--- src/rtl/mem_bist_ctrl.sv ---
// ----------------------------------------------------------------------------
// mem_bist_ctrl
//   Built-in self-test sequencer for a small single-port RAM with registered
//   read data. A start pulse runs a four-element March sequence:
//     M0: ascending  w(P)
//     M1: ascending  r(P),  w(~P)
//     M2: descending r(~P), w(P)
//     M3: ascending  r(P)
//   A DRAIN cycle then compares the last M3 read. Each read is checked one
//   cycle later against the expected pattern.
//
// Ports
//   clk         rising-edge clock, shared with the RAM
//   rst         asynchronous active-high reset
//   start       single-cycle test request (accepted in IDLE or DONE only)
//   mem_we      RAM write enable
//   mem_addr    RAM address
//   mem_wrdata  RAM write data
//   mem_rddata  RAM registered read data (valid the cycle after a read)
//   busy        test in progress (M0 through DRAIN)
//   done        test complete, held until next accepted start or reset
//   pass        done with zero mismatches
//   fail_addr   address of the first mismatch of the run, 0 if none
//   fail_count  number of mismatches, saturating at all-ones
// ----------------------------------------------------------------------------
module mem_bist_ctrl #(
  parameter int                    ADDR_WIDTH = 3,
  parameter int                    DATA_WIDTH = 8,
  parameter int                    DEPTH      = 8,
  parameter logic [DATA_WIDTH-1:0] PATTERN    = 8'h55
) (
  input  logic                  clk,
  input  logic                  rst,
  input  logic                  start,
  output logic                  mem_we,
  output logic [ADDR_WIDTH-1:0] mem_addr,
  output logic [DATA_WIDTH-1:0] mem_wrdata,
  input  logic [DATA_WIDTH-1:0] mem_rddata,
  output logic                  busy,
  output logic                  done,
  output logic                  pass,
  output logic [ADDR_WIDTH-1:0] fail_addr,
  output logic [ADDR_WIDTH+1:0] fail_count
);

  typedef enum logic [2:0] {
    S_IDLE,
    S_M0,
    S_M1,
    S_M2,
    S_M3,
    S_DRAIN,
    S_DONE
  } state_t;

  localparam logic [ADDR_WIDTH-1:0] ADDR_LAST = ADDR_WIDTH'(DEPTH - 1);
  localparam logic [ADDR_WIDTH-1:0] ADDR_ZERO = '0;

  // Sequencer state. r_phase selects read (0) or write (1) inside M1/M2.
  state_t                  r_state;
  logic [ADDR_WIDTH-1:0]   r_addr;
  logic                    r_phase;

  // Compare pipeline: what the RAM should return in the next cycle.
  logic                    r_exp_valid;
  logic [DATA_WIDTH-1:0]   r_exp_data;
  logic [ADDR_WIDTH-1:0]   r_exp_addr;

  // Results.
  logic [ADDR_WIDTH+1:0]   r_fail_count;
  logic [ADDR_WIDTH-1:0]   r_fail_addr;

  state_t                  w_state_nxt;
  logic [ADDR_WIDTH-1:0]   w_addr_nxt;
  logic                    w_phase_nxt;
  logic                    w_accept;
  logic                    w_read;
  logic [DATA_WIDTH-1:0]   w_exp_data_nxt;
  logic                    w_mismatch;

  assign w_accept   = start && ((r_state == S_IDLE) || (r_state == S_DONE));
  assign w_mismatch = r_exp_valid && (mem_rddata != r_exp_data);

  // A read happens on the first cycle of each M1/M2 pair and every M3 cycle.
  assign w_read = (((r_state == S_M1) || (r_state == S_M2)) && !r_phase) ||
                  (r_state == S_M3);
  assign w_exp_data_nxt = (r_state == S_M2) ? ~PATTERN : PATTERN;

  // --------------------------------------------------------------------------
  // State register
  // --------------------------------------------------------------------------
  // NOTE: sequential state uses non-blocking assignments so every register
  // samples the pre-edge values of the others, independent of block order.
  always_ff @(posedge clk or posedge rst) begin
    if (rst) begin
      r_state <= S_IDLE;
      r_addr  <= '0;
      r_phase <= 1'b0;
    end else begin
      r_state <= w_state_nxt;
      r_addr  <= w_addr_nxt;
      r_phase <= w_phase_nxt;
    end
  end

  // --------------------------------------------------------------------------
  // Next-state, address and phase
  // --------------------------------------------------------------------------
  // NOTE: every signal driven here gets a default first, so no path through
  // the case can leave one unassigned and infer a latch.
  always_comb begin
    w_state_nxt = r_state;
    w_addr_nxt  = r_addr;
    w_phase_nxt = r_phase;

    case (r_state)
      S_IDLE, S_DONE: begin
        if (w_accept) begin
          w_state_nxt = S_M0;
          w_addr_nxt  = '0;
          w_phase_nxt = 1'b0;
        end
      end

      S_M0: begin
        if (r_addr == ADDR_LAST) begin
          w_state_nxt = S_M1;
          w_addr_nxt  = '0;
        end else begin
          w_addr_nxt  = r_addr + 1'b1;
        end
      end

      S_M1: begin
        w_phase_nxt = ~r_phase;
        if (r_phase) begin
          if (r_addr == ADDR_LAST) begin
            // M2 runs descending, so it starts where M1 ended.
            w_state_nxt = S_M2;
          end else begin
            w_addr_nxt  = r_addr + 1'b1;
          end
        end
      end

      S_M2: begin
        w_phase_nxt = ~r_phase;
        if (r_phase) begin
          if (r_addr == ADDR_ZERO) begin
            w_state_nxt = S_M3;
          end else begin
            w_addr_nxt  = r_addr - 1'b1;
          end
        end
      end

      S_M3: begin
        if (r_addr == ADDR_LAST) begin
          w_state_nxt = S_DRAIN;
          w_addr_nxt  = '0;
        end else begin
          w_addr_nxt  = r_addr + 1'b1;
        end
      end

      S_DRAIN: w_state_nxt = S_DONE;

      default: begin
        w_state_nxt = S_IDLE;
        w_addr_nxt  = '0;
        w_phase_nxt = 1'b0;
      end
    endcase
  end

  // --------------------------------------------------------------------------
  // Compare pipeline and result registers
  // --------------------------------------------------------------------------
  always_ff @(posedge clk or posedge rst) begin
    if (rst) begin
      r_exp_valid  <= 1'b0;
      r_exp_data   <= '0;
      r_exp_addr   <= '0;
      r_fail_count <= '0;
      r_fail_addr  <= '0;
    end else if (w_accept) begin
      r_exp_valid  <= 1'b0;
      r_fail_count <= '0;
      r_fail_addr  <= '0;
    end else begin
      r_exp_valid <= w_read;
      r_exp_data  <= w_exp_data_nxt;
      r_exp_addr  <= r_addr;
      if (w_mismatch) begin
        // The count never returns to zero within a run, so zero marks the
        // first hit.
        if (r_fail_count == '0) begin
          r_fail_addr <= r_exp_addr;
        end
        if (r_fail_count != '1) begin
          r_fail_count <= r_fail_count + 1'b1;
        end
      end
    end
  end

  // --------------------------------------------------------------------------
  // Outputs, decoded from registered state only
  // --------------------------------------------------------------------------
  always_comb begin
    mem_we     = 1'b0;
    mem_wrdata = '0;
    case (r_state)
      S_M0: begin
        mem_we     = 1'b1;
        mem_wrdata = PATTERN;
      end
      S_M1: begin
        mem_we     = r_phase;
        mem_wrdata = r_phase ? ~PATTERN : '0;
      end
      S_M2: begin
        mem_we     = r_phase;
        mem_wrdata = r_phase ? PATTERN : '0;
      end
      default: ;
    endcase
  end

  assign mem_addr   = r_addr;
  assign busy       = (r_state == S_M0) || (r_state == S_M1) || (r_state == S_M2) ||
                      (r_state == S_M3) || (r_state == S_DRAIN);
  assign done       = (r_state == S_DONE);
  assign pass       = done && (r_fail_count == '0);
  assign fail_addr  = r_fail_addr;
  assign fail_count = r_fail_count;

endmodule

--- config.mk ---
export PLATFORM = asap7
export DESIGN_NAME = mem_bist_ctrl
export DESIGN_NICKNAME = d
export VERILOG_FILES = /design/src/rtl/mem_bist_ctrl.sv
export SDC_FILE = /design/constraint.sdc
export NUM_CORES = 1
export LEC_CHECK = 0
export BUFFER_PORTS_ARGS = -buffer_cell BUFx2_ASAP7_75t_R
export CORE_ASPECT_RATIO = 0.5
export CORE_MARGIN = 1
export CORE_UTILIZATION = 50
export CORNER = BC
export DETAILED_ROUTE_END_ITERATION = 16
export MAX_ROUTING_LAYER = M5
export PLACE_DENSITY = 0.76
export SLEW_MARGIN = 15
export SYNTH_ARGS = -nofsm -noshare
export SYNTH_HDL_FRONTEND = slang
export SYNTH_SLANG_ARGS = --single-unit
--- constraint.sdc ---
# times in ps, capacitances in fF
create_clock -name clk -period 190 [get_ports clk]
set_input_delay 47.5 -clock clk [delete_from_list [all_inputs] [get_ports clk]]
set_output_delay 47.5 -clock clk [all_outputs]
set_load 0.5 [all_outputs]
==> reports/results.tsv <==
metric	value	unit
outcome	finished with violations	
failing checks	negative setup slack	
Setup crit start	r_state[1]	
Worst IR Drop VDD	0.0125	V
Post-Layout Cell Count	265	
antenna cell count	0	
CP top delay family	flip-flops	
synth warn	1	
arrival time worst endpoint	167	ps
clock buffer depth	2	
CTS root buffer	BUFx2	
LEAKAGE	0.0160	uW
synthesis-stage register bit count	21	
Initial DRT Pass Iterations	2	
I/O Buffers	33	
Setup Viol. Count Final	18	
DRC	0	
area of the mapped netlist	20.4	um2
max-cap violations	0	
Reg2Reg Setup Slack	-13	ps
share of cells above drive strength 1	48.5	%
Worst R2R Start	r_state[2]	
footprint of the multi-input gates	10.9	um2
CTS Sinks	21	
Net Sw Frac	37.4	%
vias	1658	
RSZ-0062 raised after global routing	true	
Max Slew Vio Count	0	
Min-Delay Path Class	input pin to asynchronous set/reset pin	
Fillers	224	
Hold Fails Final Rpt	0	
WL final	423	um
Core ar.	38.7	um2
Cell Chain, Critical Path	BUFx3, BUFx6f, OA211x2, AO21x1, BUFx3	
num rows	16	
DIE HEIGHT	6.51	um
drt wl/cell	1.60	um
antenna viol nets, final	0	
Crit path required time	143	ps
fmax	4.66	GHz
register area	7.96	um2
initial core utilization	52.6	%
H-tree levels	1	
latest clock arrival within the worst-skew pair	36	ps
Clk pin slew, worst setup/hold paths	30	ps
Final Worst Setup Slack	-24.6	ps
minimum clock period after layout	215	ps
total track usage	9.73	%
clock network power share	7.9	%
sequential-to-total area share from yosys stat	39.1	%
Crit-path slowest cell	DFFASRHQNx1	
full die area	71.8	um2
Net Sw Power	537	uW
worst setup path class	flop to output port	
library cells used by synthesis	25	
RD Place Congestion	0.562	
Area growth, synth to finish	35.3	%
sum of negative setup slack	-310	ps
fin crit share	113	%
DP Wirelength	322	um
Buf+Inv Stages, Crit Path	3	
worst-margin pin slew	132	ps
vias in the first global route	1520	
post-synthesis cell count	158	
IO Pins	34	
critical-path maximum fanout	2	
max_slew headroom	58.9	%
P per Cell Area	52000	nW/um2
Setup Skew	3.71	ps
DIE WIDTH	11.0	um
critical path launch point type	flop	
placed cells	250	
Via-to-Cell Ratio	6.26	
Gate power share	68.0	%
first-pass GRT wire length	693	um
most used cell, CP	BUFx3	
most frequent cells in the layout	BUFx2, BUFx3, DFFASRHQNx1, TIEHIx1, INVx1	
GRT overflow	0	
TritonCTS clock tree	built	
Critical Path Sink Type	output port	
final net count	245	
total CTS buffers	3	
Worst path max stage delay	49	ps
Detailed Route Iter0 Violations	26	
Syn Area/Cell	0.129	um2
Flop pwr share	24.1	%
Power Internal	897	uW
utilization after layout	71.2	%
largest net degree at the start of global routing	22	
-- through the flow --
stage | hold slack (ps) | area (um2) | total power [uW] | worst slack, ps
final | 37.8 | 27.6 | 1430 | -24.6
after global routing | 41.4 | 27.6 | 1490 | -31.1
after CTS | 39.6 | 26.8 | 1380 | -26.6
after detailed placement | 43.1 | 25.2 | 1200 | -0.658
after global placement | 41.8 | 25.2 | 1190 | -0.273
after floorplan | 40.2 | 21.3 | 1010 | -0.647
-- layout make-up --
cell class,instances,area share [%]
multi-input combinational,104,39.7
sequential,21,28.9
timing repair buffer,64,19.8
tap,32,3.39
tie,21,3.33
inverter,19,3.23
clock buffer,4,1.64
-- kinds of logic (layout without fill, tap and decap cells) --
kind of cell,Yosys count,in the layout,synth area share (%)
and+or+nand+nor,61,61,26.9
AOI/OAI and AO/OA,39,39,20.8
buffers and inverters,32,87,9.88
DFF,21,21,39.1
xor gates and xnor gates,4,4,3.15
other,1,21,0.215
-- power by group through the flow --
stage	Combinational (uW)	Sequential, uW	Clock, uW
finish	975	346	113
global route	1010	351	119
CTS	922	345	114
detailed placement	854	349	0
global placement	846	348	0
floorplan	672	338	0
-- final timing paths --
kind,cells past startpoint,to
worst max-delay path,5,mem_we
worst min-delay path,2,fail_addr[1]
worst max register to register,8,mem_addr[1]
worst min register to register,1,r_exp_data[6]
max in group asynchronous,2,r_state[2]
min in group clk,1,r_exp_data[6]
-- worst register-to-register path, delay by kind of cell, from the launching register on --
family                 cells  stage delay, ps
buffers and inverters      2              36
AO/OA/AOI/OAI              1              12
flip-flops                 1              61
AND/OR/NAND/NOR            5              94
-- what timing repair did --
action,4_1_cts,5_1_grt
setup buffers,7,7
setup endpoints to repair,14,22
hold endpoints to repair,0,0
pin swaps,8,7
resized for setup,13,10
hold buffers,0,0
-- sequential cells by signal (all words and copies together) (netlist names) --
signal	cells
r_exp_addr	3
r_phase	1
fail_count	5
r_state	3
r_exp_data	2
r_exp_valid	1
mem_addr	3
fail_addr	3
-- routing by layer --
metal,vias up,track usage (%),routed length [um]
M1,654,-,-
M2,885,17.4,173
M3,103,14.2,187
M4,16,2.74,46
M5,0,2.20,15
M6,0,-,0
M7,-,-,0
-- synthesized netlist by cell type --
cell / n / area share, %
DFFASRHQNx1: 21 / 39
INVx1: 19 / 4.1
NAND2x1: 16 / 6.9
AO21x1: 11 / 4.7
OA21x2: 10 / 5.0
BUFx2: 9 / 3.2
NOR2x1: 9 / 3.9
OA211x2: 9 / 5.2
AND3x1: 8 / 3.4
OR3x1: 8 / 3.4
AND2x2: 7 / 3.0
OR2x2: 6 / 2.6
BUFx6f: 3 / 2.1
OAI21x1: 3 / 1.7
AND4x1: 2 / 1.0
AO22x1: 2 / 1.3
AOI211x1: 2 / 1.7
AOI21x1: 2 / 1.1
OR4x1: 2 / 1.0
OR5x1: 2 / 1.1
XNOR2x2: 2 / 1.6
XOR2x2: 2 / 1.6
AND5x1: 1 / 0.57
BUFx3: 1 / 0.43
TIEHIx1: 1 / 0.21
No activity file was read; power rests on OpenSTA's default activity.
